===== config.mk =====
export PLATFORM = asap7
export DESIGN_NAME = pic_cpu_agent
export DESIGN_NICKNAME = d
export VERILOG_FILES = /design/src/rtl/pic_pkg.sv /design/src/rtl/pic_sync2.sv /design/src/rtl/pic_cpu_agent.sv
export SDC_FILE = /design/constraint.sdc
export NUM_CORES = 1
export LEC_CHECK = 0
export BUFFER_PORTS_ARGS = -buffer_cell BUFx2_ASAP7_75t_R
export CORE_ASPECT_RATIO = 0.6
export CORE_MARGIN = 1
export CORE_UTILIZATION = 47
export CORNER = BC
export DETAILED_ROUTE_END_ITERATION = 6
export HOLD_SLACK_MARGIN = 2.0
export PLACE_DENSITY = 0.76
export SYNTH_ARGS = -nofsm -noshare
export SYNTH_HDL_FRONTEND = slang
export SYNTH_SLANG_ARGS = --single-unit
export TNS_END_PERCENT = 20

===== constraint.sdc =====
# times in ps, capacitances in fF
create_clock -name clock -period 180 [get_ports clock]
set_input_delay 18 -clock clock [delete_from_list [all_inputs] [get_ports clock]]
set_output_delay 18 -clock clock [all_outputs]
set_load 3 [all_outputs]

===== src/rtl/pic_pkg.sv =====
// Shared FSM state encoding, 8080 CALL opcode and A0 command-word selects for the
// PIC processor-interface agent; also the strobe/gap counter width helper.
package pic_pkg;

  typedef enum logic [2:0] {
    ST_IDLE,
    ST_INTA_LO,
    ST_INTA_HI,
    ST_DELIVER,
    ST_BUS_SETUP,
    ST_BUS_STROBE,
    ST_BUS_HOLD
  } pic_state_t;

  localparam logic [7:0] CALL_OPCODE = 8'hCD;

  // A0 = 0 selects ICW1/OCW2/OCW3, A0 = 1 selects ICW2-4/OCW1.
  localparam logic A0_ICW1 = 1'b0;
  localparam logic A0_OCW2 = 1'b0;
  localparam logic A0_OCW3 = 1'b0;
  localparam logic A0_ICW2 = 1'b1;
  localparam logic A0_ICW3 = 1'b1;
  localparam logic A0_ICW4 = 1'b1;
  localparam logic A0_OCW1 = 1'b1;

  function automatic int cnt_width(input int pulse, input int gap);
    return $clog2(((pulse > gap) ? pulse : gap) + 1);
  endfunction

endpackage


===== src/rtl/pic_sync2.sv =====
// Two-flop synchroniser bringing the controller's asynchronous INTERRUPT line into
// the clock domain; two clocks of latency, cleared by asynchronous reset.
module pic_sync2 (
  input  logic clock,
  input  logic reset_n,
  input  logic d,
  output logic q
);

  logic meta;

  always_ff @(posedge clock or negedge reset_n) begin
    if (!reset_n) begin
      meta <= 1'b0;
      q    <= 1'b0;
    end else begin
      meta <= d;
      q    <= meta;
    end
  end

endmodule


===== src/rtl/pic_cpu_agent.sv =====
// CPU-side initiator for the PIC: runs INTA_n acknowledge sequences (8086 or 8080 style)
// and CS_n/RD_n/WR_n register cycles; the vector is held on vec_valid until vec_ready.
module pic_cpu_agent
  import pic_pkg::*;
#(
  parameter int PULSE_CYCLES = 2,
  parameter int GAP_CYCLES   = 2,
  parameter int MODE_8086    = 1
) (
  input  logic        clock,
  input  logic        reset_n,
  input  logic        int_in,
  input  logic        int_enable,
  output logic        inta_n,
  output logic        cs_n,
  output logic        rd_n,
  output logic        wr_n,
  output logic        a0,
  output logic [7:0]  data_out,
  output logic        data_oe,
  input  logic [7:0]  data_in,
  output logic        vec_valid,
  input  logic        vec_ready,
  output logic [7:0]  vec_data,
  output logic [15:0] call_addr,
  input  logic        host_req,
  input  logic        host_we,
  input  logic        host_a0,
  input  logic [7:0]  host_wdata,
  output logic        host_ack,
  output logic [7:0]  host_rdata,
  output logic        busy
);

  localparam int            CW         = cnt_width(PULSE_CYCLES, GAP_CYCLES);
  localparam logic [CW-1:0] PULSE_LOAD = CW'(PULSE_CYCLES - 1);
  localparam logic [CW-1:0] GAP_LOAD   = CW'(GAP_CYCLES - 1);
  localparam bit            IS_8086    = (MODE_8086 != 0);
  localparam logic [1:0]    LAST_PULSE = IS_8086 ? 2'd2 : 2'd3;

  pic_state_t    state, state_nxt;
  logic [CW-1:0] cnt, cnt_nxt;
  logic [1:0]    pulse, pulse_nxt;
  logic          int_sync;
  logic          cnt_done;
  logic          bus_we;

  pic_sync2 u_sync (
    .clock   (clock),
    .reset_n (reset_n),
    .d       (int_in),
    .q       (int_sync)
  );

  assign cnt_done = (cnt == '0);

  always_ff @(posedge clock or negedge reset_n) begin
    if (!reset_n) begin
      state <= ST_IDLE;
      cnt   <= '0;
      pulse <= 2'd0;
    end else begin
      state <= state_nxt;
      cnt   <= cnt_nxt;
      pulse <= pulse_nxt;
    end
  end

  // The counter is reloaded on every state entry and parks at zero otherwise.
  always_comb begin
    state_nxt = state;
    pulse_nxt = pulse;
    cnt_nxt   = cnt_done ? cnt : cnt - CW'(1);
    case (state)
      ST_IDLE: begin
        if (int_sync && int_enable && !vec_valid) begin
          state_nxt = ST_INTA_LO;
          pulse_nxt = 2'd1;
          cnt_nxt   = PULSE_LOAD;
        end else if (host_req) begin
          state_nxt = ST_BUS_SETUP;
          cnt_nxt   = '0;
        end
      end
      ST_INTA_LO: begin
        if (cnt_done) begin
          if (pulse == LAST_PULSE) begin
            state_nxt = ST_DELIVER;
            cnt_nxt   = '0;
          end else begin
            state_nxt = ST_INTA_HI;
            cnt_nxt   = GAP_LOAD;
          end
        end
      end
      ST_INTA_HI: begin
        if (cnt_done) begin
          state_nxt = ST_INTA_LO;
          pulse_nxt = pulse + 2'd1;
          cnt_nxt   = PULSE_LOAD;
        end
      end
      ST_DELIVER: begin
        if (vec_ready) begin
          state_nxt = ST_IDLE;
        end
      end
      ST_BUS_SETUP: begin
        state_nxt = ST_BUS_STROBE;
        cnt_nxt   = PULSE_LOAD;
      end
      ST_BUS_STROBE: begin
        if (cnt_done) begin
          state_nxt = ST_BUS_HOLD;
          cnt_nxt   = '0;
        end
      end
      ST_BUS_HOLD: begin
        state_nxt = ST_IDLE;
      end
      default: begin
        state_nxt = ST_IDLE;
        cnt_nxt   = '0;
      end
    endcase
  end

  always_comb begin
    inta_n    = 1'b1;
    cs_n      = 1'b1;
    rd_n      = 1'b1;
    wr_n      = 1'b1;
    data_oe   = 1'b0;
    vec_valid = 1'b0;
    host_ack  = 1'b0;
    case (state)
      ST_INTA_LO: inta_n = 1'b0;
      ST_DELIVER: vec_valid = 1'b1;
      ST_BUS_SETUP: begin
        cs_n    = 1'b0;
        data_oe = bus_we;
      end
      ST_BUS_STROBE: begin
        cs_n    = 1'b0;
        rd_n    = bus_we;
        wr_n    = !bus_we;
        data_oe = bus_we;
      end
      ST_BUS_HOLD: begin
        cs_n     = 1'b0;
        data_oe  = bus_we;
        host_ack = 1'b1;
      end
      default: ;
    endcase
  end

  assign busy = (state != ST_IDLE);

  // Bytes are sampled on the last low clock of each strobe, when the controller has settled.
  always_ff @(posedge clock or negedge reset_n) begin
    if (!reset_n) begin
      a0         <= 1'b0;
      data_out   <= 8'h00;
      bus_we     <= 1'b0;
      vec_data   <= 8'h00;
      call_addr  <= 16'h0000;
      host_rdata <= 8'h00;
    end else begin
      if (state == ST_IDLE && state_nxt == ST_BUS_SETUP) begin
        a0     <= host_a0;
        bus_we <= host_we;
        if (host_we) begin
          data_out <= host_wdata;
        end
      end
      if (state == ST_INTA_LO && cnt_done) begin
        case (pulse)
          2'd1: if (!IS_8086) vec_data <= data_in;
          2'd2: begin
            if (IS_8086) vec_data <= data_in;
            else         call_addr[7:0] <= data_in;
          end
          2'd3: call_addr[15:8] <= data_in;
          default: ;
        endcase
      end
      if (state == ST_BUS_STROBE && cnt_done && !bus_we) begin
        host_rdata <= data_in;
      end
    end
  end

endmodule


==> results of run 1 <==
-- layout make-up --
cell class	instances	area (µm²)	share of cell area
Sequential cell	43	16.3	0.380
Multi-Input combinational cell	115	11.4	0.265
Timing Repair Buffer	112	9.16	0.213
Tie cell	51	2.23	0.0520
Inverter	44	2.01	0.0469
Tap cell	46	1.34	0.0312
Clock buffer	6	0.437	0.0102
Clock inverter	1	0.0729	0.00170
-- per-layer routing --
layer / GRT usage / vias up / wire length, µm
M2: 0.202 / 1340 / 265
M3: 0.154 / 196 / 306
M5: 0.0207 / 0 / 22
M4: 0.0421 / 32 / 103
M6: 0 / 0 / 0
M1: - / 961 / -
M7: 0 / - / 0
-- path summary, 6_finish.rpt --
kind	startpoint	endpoint	cells after the start
min in group asynchronous	reset_n	pulse[1]	2
worst min-delay path	data_in[4]	vec_data[4]	3
worst max-delay path	state[0]	wr_n	4
worst max register to register	state[1]	data_out[4]	6
max in group asynchronous	reset_n	data_out[3]	2
worst min register to register	u_sync.meta	u_sync.q	1
-- power breakdown --
part | switching [µW] | internal (µW)
registers | 106 | 578
clock network | 112 | 47.9
logic | 592 | 575
total | 809 | 1200
-- critical path: stages, from the launching register on --
cell and delay, ps:
DFFASRHQNx1 55, BUFx3 23, BUFx6f 14, OR4x1 24
BUFx3 16
-- through the flow --
| step | hold slack, ps | util | instance area, µm² | setup WS, ps |
|---|---|---|---|---|
| after CTS | 2.42 | 0.651 | 42.4 | -10.2 |
| after detailed placement | 19.1 | 0.600 | 39.0 | 10.6 |
| after global routing | 1.78 | 0.660 | 42.9 | -15.8 |
| after floorplan | 1.10 | - | 33.3 | 5.33 |
| after global placement | 19.1 | 0.600 | 39.0 | 11.2 |
| final | 3.65 | 0.660 | 42.9 | -9.83 |
-- cells by family after synthesis --
logic type             synth area share
other                           0.00281
and+or+nand+nor                   0.140
AOI/OAI and AO/OA                 0.218
buffers and inverters             0.117
DFF                               0.523
-- state kept, by name, indices dropped and copies added, names as in the netlist, 2 cells and up --
| register | flops |
|---|---|
| vec_data | 8 |
| state | 3 |
| call_addr | 8 |
| host_rdata | 8 |
| data_out | 8 |
| pulse | 2 |
| cnt | 2 |
-- cell usage in the layout (no fill, tap or decap), drive strengths merged --
| master | count |
|---|---|
| TIEHI | 43 |
| BUF | 118 |
| OAI22 | 1 |
| OA211 | 3 |
| OA21 | 11 |
| OR5 | 1 |
| AOI21 | 10 |
| AO22 | 2 |
| AND3 | 19 |
| AO21 | 32 |
| AND4 | 2 |
| AO32 | 3 |
| OR3 | 1 |
| AOI211 | 1 |
| AND2 | 5 |
| INV | 45 |
| OR4 | 1 |
| AO221 | 2 |
| NAND2 | 12 |
| TIELO | 8 |
| DFFASRHQN | 43 |
| OAI21 | 1 |
| NOR2 | 5 |
| OR2 | 3 |
-- timing repair --
action / in CTS / in global routing
hold buffers: 22 / 6
setup endpoints to repair: 8 / 16
endpoints found under the hold margin: 35 / 10
pin swaps: 2 / 2
resized for setup: 16 / 7
setup buffers: 7 / 0
==> out/results.ini, run 1 <==
[outcome]
run_status=finished, violations left
failed_checks=negative setup slack

[timing]
achievable-frequency_ghz=5.27
report.final.slew_viol_count=0
final.setup.tns_ps=-23.4
post-route-worst-setup-slack_ps=-9.83
finalCritPeriodShare=1.05
worst_pin_slew_ps=146
finClkSkew_ps=3.87
rsz0062_at_grt=yes
setup_violations=4
relSlewSlack=0.544
timing_hold_violations_final=0
layout_min_cycle_time_ps=190

[floorplanning]
total_die_area_um2=104
floorplan.die.height_um=8.31
die_boundary_width_um=12.5
rows=23
placeableCoreArea_um2=65.1
io_pins=73
floorplan.initialDensity=0.479

[synthesis]
post_synth.cell_area_avg_um2=0.140
post_synth_instance_area_um2=31.2
netlist_top_cells_area=DFFASRHQNx1 (52%), AO21x1 (9.0%), INVx1 (5.9%)
yosys_warnings=1
synth_top_area_share=0.523
syn_inst=223
ys_dominant_reg_cell=DFFASRHQNx1
synth.yosys.seq_area_share=0.523
synth.lib_cells_used.distinct=28
synth_commonest_cells=DFFASRHQNx1 (43), INVx1 (42), AO21x1 (32), AND3x1 (19), BUFx2 (15)
postSynth.asyncResetShare=1.00
postSynthRegisterBits=43
yosys.cell_count.top_type=DFFASRHQNx1
post-synth-top-area-cell=DFFASRHQNx1

[clock_network]
numClockSinks=43
htree_levels=2
clkSlewWorstSetupHoldPaths_ps=28
clock_latency_ps=40
ctsRootBufferMaster=BUFx2
numCtsBuffers=5
clock_tree_from_tritoncts=built
cts-root-to-sink-buffers=2

[pwr]
p_leak_uw=0.0206
vdd_drop_max_v=0.0223
overall_power_uw=2010
power.density_nw_per_um2=46800

[grt]
first_global_vias=2359
grt_util_all_layers=0.0848
grt_first_pass_wirelength_um=1110
grt_overflow=0
largest_net_degree_at_the_start_of_global_routing=44

[setup_path]
crit_required_ps=162
crit_type=reg2out
critical_path.max_fanout=4
crit_path_end_kind=output port
worst-endpoint-arrival_ps=172
r2r_slack_ps=5
setup.worst_path.start_class=flop

[drt]
via_density=6.05
detailedRoute.firstIterationViolations=80
drc_errors=0
drt-pass1-iter-count=3
drt.antenna.violating_nets=0
route.detailed.wl_per_inst_um=1.67
detailroute.via_count=2529
routed_wirelength_um=697

[place]
routabilityCongestion=0.529
numPortBuffers=64
dp_cells=377
dpl.hpwl_um=497

[final_layout]
insertedDiodeCount=0
post_route_cells_drive_above_1_share=0.403
final_cells=418
finish.net_count=396
fill_cells=353
syn2layout_area_growth_pct=37.8

[hold_path]
worstHoldPathType=in2reg

[job]
max-cap-violations=0

(Power assumes the default switching activity.)
==> inputs of run 2 (changes only) <==
==> constraint.sdc (replaced) <==
# times in ps, capacitances in fF
create_clock -name clock -period 180 [get_ports clock]
set_input_delay 45 -clock clock [delete_from_list [all_inputs] [get_ports clock]]
set_output_delay 45 -clock clock [all_outputs]
set_load 3 [all_outputs]
==> out/results.ini, run 2 (same netlist as run 1, synthesis figures left out) <==
[place]
routabilityCongestion=0.529
dpl.hpwl_um=512
numPortBuffers=64
dp_cells=378

[setup_path]
crit_type=reg2out
crit_required_ps=135
reg2regPathDepth=8
buffers_and_inverters_on_the_worst_path=2
crit_family=flip-flops
worst-endpoint-arrival_ps=161
r2r_slack_ps=-23
setup.worst_path.start_class=flop
regToRegStartpoint=state[1]
crit_path_cell_trace=BUFx6f -> NOR2x2 -> OR2x2 -> NOR2x1 -> BUFx3
crit_path_end_kind=output port
rr_endpoint=data_out[2]
timing.critical_path.slowest_stage_cell=DFFASRHQNx1
critical_path.max_fanout=5
worst_path_largest_cell_delay_ps=53

[final_layout]
syn2layout_area_growth_pct=32.6
layout.cells.most_common_list=BUFx2 (66), DFFASRHQNx1 (43), TIEHIx1 (43)
insertedDiodeCount=0
fill_cells=347
post_route_cells_drive_above_1_share=0.356
finish.net_count=374
final_cells=397
final_common_cell=BUFx2
fin_util=0.635

[drt]
detailroute.via_count=2435
routed_wirelength_um=663
drt-pass1-iter-count=4
drc_errors=0
drt.antenna.violating_nets=0
via_density=6.13
route.detailed.wl_per_inst_um=1.67
detailedRoute.firstIterationViolations=74

[timing]
relSlewSlack=0.830
achievable-frequency_ghz=4.86
report.final.slew_viol_count=0
worst_pin_slew_ps=54.5
layout_min_cycle_time_ps=206
timing_hold_violations_final=0
post-route-worst-setup-slack_ps=-25.7
final.setup.tns_ps=-386
finalCritPeriodShare=1.14
finClkSkew_ps=3.66
rsz0062_at_grt=yes
setup_violations=26

[grt]
grt_first_pass_wirelength_um=1080
grt_overflow=0
largest_net_degree_at_the_start_of_global_routing=29
grt_util_all_layers=0.0819
first_global_vias=2319

[clock_network]
htree_levels=2
clkSlewWorstSetupHoldPaths_ps=28
numCtsBuffers=5
clock_tree_from_tritoncts=built
numClockSinks=43
clock_latency_ps=39
ctsRootBufferMaster=BUFx2
cts-root-to-sink-buffers=2

[floorplanning]
io_pins=73
placeableCoreArea_um2=65.1
die_boundary_width_um=12.5
floorplan.initialDensity=0.479
rows=23
total_die_area_um2=104
floorplan.die.height_um=8.31

[pwr]
vdd_drop_max_v=0.0236
p_leak_uw=0.0195
power.density_nw_per_um2=49000
overall_power_uw=2020

[outcome]
run_status=finished, violations left
failed_checks=negative setup slack

[job]
max-cap-violations=0

[hold_path]
worstHoldPathType=in2async

## run 2: layout make-up
class	instances	area [µm²]	share of cell area
clock buffers	8	0.787	0.0191
well taps	46	1.34	0.0325
tie cells	51	2.23	0.0540
multi-input cells	115	11.3	0.273
flip-flops and latches	43	16.3	0.395
inverters	44	1.97	0.0477
repair buffers	90	7.41	0.179
## run 2: layer usage
metal / GRT usage / wire length (µm) / vias up
M3: 0.140 / 276 / 205
M7: 0 / 0 / -
M2: 0.194 / 241 / 1277
M5: 0.0281 / 30 / 0
M4: 0.0452 / 115 / 35
M1: - / - / 918
M6: 0 / 0 / 0
## run 2: how the worst max path moves through the flow
stage	from	endpoint	slack, ps	cells past startpoint
global route	state[0]	data_oe	-31	5
finish	state[0]	data_oe	-26	5
floorplan	pulse[0]	call_addr[13]	5	6
detailed placement	state[1]	data_out[5]	4	5
CTS	state[1]	data_oe	-26	5
global placement	state[1]	data_out[3]	8	5
## run 2: power breakdown
part | total [µW] | internal [µW] | switching, µW
Clock | 207 | 94.6 | 112
Sequential | 679 | 577 | 102
Combinational | 1140 | 556 | 582
## run 2: timing repair
| action | 4_1_cts | 5_1_grt |
|---|---|---|
| gates resized for setup | 12 | 0 |
| hold buffers | 1 | 0 |
| endpoints found under the setup margin | 15 | 28 |
| gates cloned | 1 | 0 |
| setup buffers | 4 | 5 |
| hold endpoints to repair | 1 | 0 |
| pin swaps | 3 | 1 |
## run 2: metrics by stage
stage                     instance area [µm²]  hold WS (ps)  setup WS, ps
after floorplan                          33.3          28.1          5.33
after global placement                   39.2          31.3          8.04
after detailed placement                 39.2          31.8          4.20
after CTS                                40.9          6.88         -25.9
after global routing                     41.3          4.61         -30.9
final                                    41.3          6.10         -25.7
==> inputs of run 3 (changes only) <==
--- a/config.mk
+++ b/config.mk
@@ -6,4 +6,5 @@
 export NUM_CORES = 1
 export LEC_CHECK = 0
+export ABC_CLOCK_PERIOD_IN_PS = 180
 export BUFFER_PORTS_ARGS = -buffer_cell BUFx2_ASAP7_75t_R
 export CORE_ASPECT_RATIO = 0.6
@@ -12,5 +13,5 @@
 export CORNER = BC
 export DETAILED_ROUTE_END_ITERATION = 6
-export HOLD_SLACK_MARGIN = 2.0
+export HOLD_SLACK_MARGIN = 10.0
 export PLACE_DENSITY = 0.76
 export SYNTH_ARGS = -nofsm -noshare
==> constraint.sdc (replaced) <==
# times in ps, capacitances in fF
create_clock -name clock -period 180 [get_ports clock]
set_input_delay 0 -clock clock [delete_from_list [all_inputs] [get_ports clock]]
set_output_delay 0 -clock clock [all_outputs]
set_load 3 [all_outputs]
==> out/results.ini, run 3 (same netlist as run 1, synthesis figures left out) <==
[outcome]
run_status=finished, violations left
failed_checks=negative setup slack

[final_layout]
regArea_um2=16.3
finalInstanceArea_um2=46.2
insertedDiodeCount=0
multi_input_area_um2=11.3
post_route_cells_drive_above_1_share=0.464
final_common_cell=BUFx2
finish.net_count=445
syn2layout_area_growth_pct=48.3
fill_cells=321
layout.cells.most_common_list=BUFx2 (146), DFFASRHQNx1 (43), TIEHIx1 (43)

[drt]
wirelength_m2_um=287
drt-pass1-iter-count=4
routed_wirelength_um=761
drt.antenna.violating_nets=0
drc_errors=0
route.detailed.wl_per_inst_um=1.63
detailedRoute.firstIterationViolations=70
wl_m4_um=101
detailroute.wirelength.m3_um=343
via_density=6.03
detailroute.via_count=2824

[grt]
grt_util_all_layers=0.0936
largest_net_degree_at_the_start_of_global_routing=44
grt_first_pass_wirelength_um=1230
first_global_vias=2687
grt_overflow=0

[floorplanning]
io_pins=73
die_boundary_width_um=12.5
rows=23
placeableCoreArea_um2=65.1
floorplan.initialDensity=0.479
floorplan.die.height_um=8.31
total_die_area_um2=104

[place]
dpl.hpwl_um=489
numPortBuffers=64
routabilityCongestion=0.526
placed_cell_area_um2=38.7

[clock_network]
ctsRootBufferMaster=BUFx2
clock_tree_from_tritoncts=built
clock_latency_ps=40
clkSlewWorstSetupHoldPaths_ps=29
numClockSinks=43
numCtsBuffers=5
htree_levels=2
cts-root-to-sink-buffers=2

[setup_path]
worst_path_largest_cell_delay_ps=55
crit_start=state[0]
crit_type=reg2reg
setup.worst_path.start_class=flop
timing.critical_path.slowest_stage_cell=DFFASRHQNx1
rr_endpoint=data_out[7]
crit_path_cell_trace=BUFx3 -> AND3x1 -> OA211x2 -> BUFx6f -> AND3x1 -> AO21x1
r2r_slack_ps=-5
regToRegStartpoint=state[0]
cell_seen_most_often_among_critical_path_stages=AND3x1
critical_path.max_fanout=5
crit_required_ps=208
crit_path_end_kind=flop
reg2regPathDepth=6
worst-endpoint-arrival_ps=212

[timing]
post-route-worst-setup-slack_ps=-4.75
report.final.slew_viol_count=0
finClkSkew_ps=3.54
finalCritPeriodShare=1.03
relSlewSlack=0.554
setup_violations=10
timing_hold_violations_final=0
achievable-frequency_ghz=5.41
hold_slack_ps=11.4
worst_pin_slew_ps=143
layout_min_cycle_time_ps=185
rsz0062_at_grt=yes

[pwr]
p_leak_uw=0.0221
power.density_nw_per_um2=44200
vdd_drop_max_v=0.0222
overall_power_uw=2040

[hold_path]
worstHoldPathType=in2reg
hold_path_end=pulse[0]
min_delay_path_depth=6
holdCritStartpoint=int_enable

[job]
max-cap-violations=0

==> run 3: cell types whose count changed in the layout (fill, tap and decap cells not counted), sizes merged <==
| cell | delta |
|---|---|
| INV | +1 |
| BUF | +70 |
==> run 3: timing repair <==
action,4_1_cts,5_1_grt
gates resized for setup,4,4
setup endpoints to repair,3,10
hold endpoints to repair,85,0
setup buffers,5,1
cloned,0,1
hold buffers,79,0
pin swaps,1,9
==> run 3: cell type report <==
| cell class | count | area share |
|---|---|---|
| Timing Repair Buffer | 161 | 0.265 |
| Tap cell | 46 | 0.0290 |
| Clock inverter | 1 | 0.00158 |
| Clock buffer | 7 | 0.0167 |
| Multi-Input combinational cell | 115 | 0.244 |
| Inverter | 44 | 0.0426 |
| Tie cell | 51 | 0.0483 |
| Sequential cell | 43 | 0.353 |
==> run 3: critical path, delay by kind of cell (launching register included) <==
family	cells	cell delay, ps
compound gates	2	42
flops	1	55
simple gates	2	35
buf+inv	2	37
==> run 3: worst max-delay path by stage <==
stage               endpoint  slack, ps
2_1_floorplan  call_addr[13]          5
3_3_place_gp        state[0]         10
4_1_cts          data_out[0]       -0.5
6_report         data_out[7]         -5
3_5_place_dp        state[0]          8
5_1_grt          data_out[1]         -6
==> run 3: power breakdown <==
group | switching (µW) | total (µW) | internal (µW)
clock network | 120 | 223 | 104
registers | 115 | 692 | 578
logic | 580 | 1130 | 549
total | 814 | 2040 | 1230
==> run 3: routing by layer <==
layer	track usage	up-vias	share of wire
M1	-	1060	-
M2	0.217	1498	0.38
M4	0.0385	39	0.13
M5	0.0269	0	0.037
M7	0	-	0
M6	0	0	0
M3	0.178	227	0.45
==> run 3: metrics by stage <==
step,setup WS (ps),setup TNS (ps),instances,utilization
3_3_place_gp,10.1,0,374,0.595
3_5_place_dp,8.00,0,374,0.595
5_1_grt,-6.35,-59.0,468,0.710
2_1_floorplan,5.33,0,272,-
4_1_cts,-0.487,-1.38,466,0.706
6_report,-4.75,-32.2,468,0.710
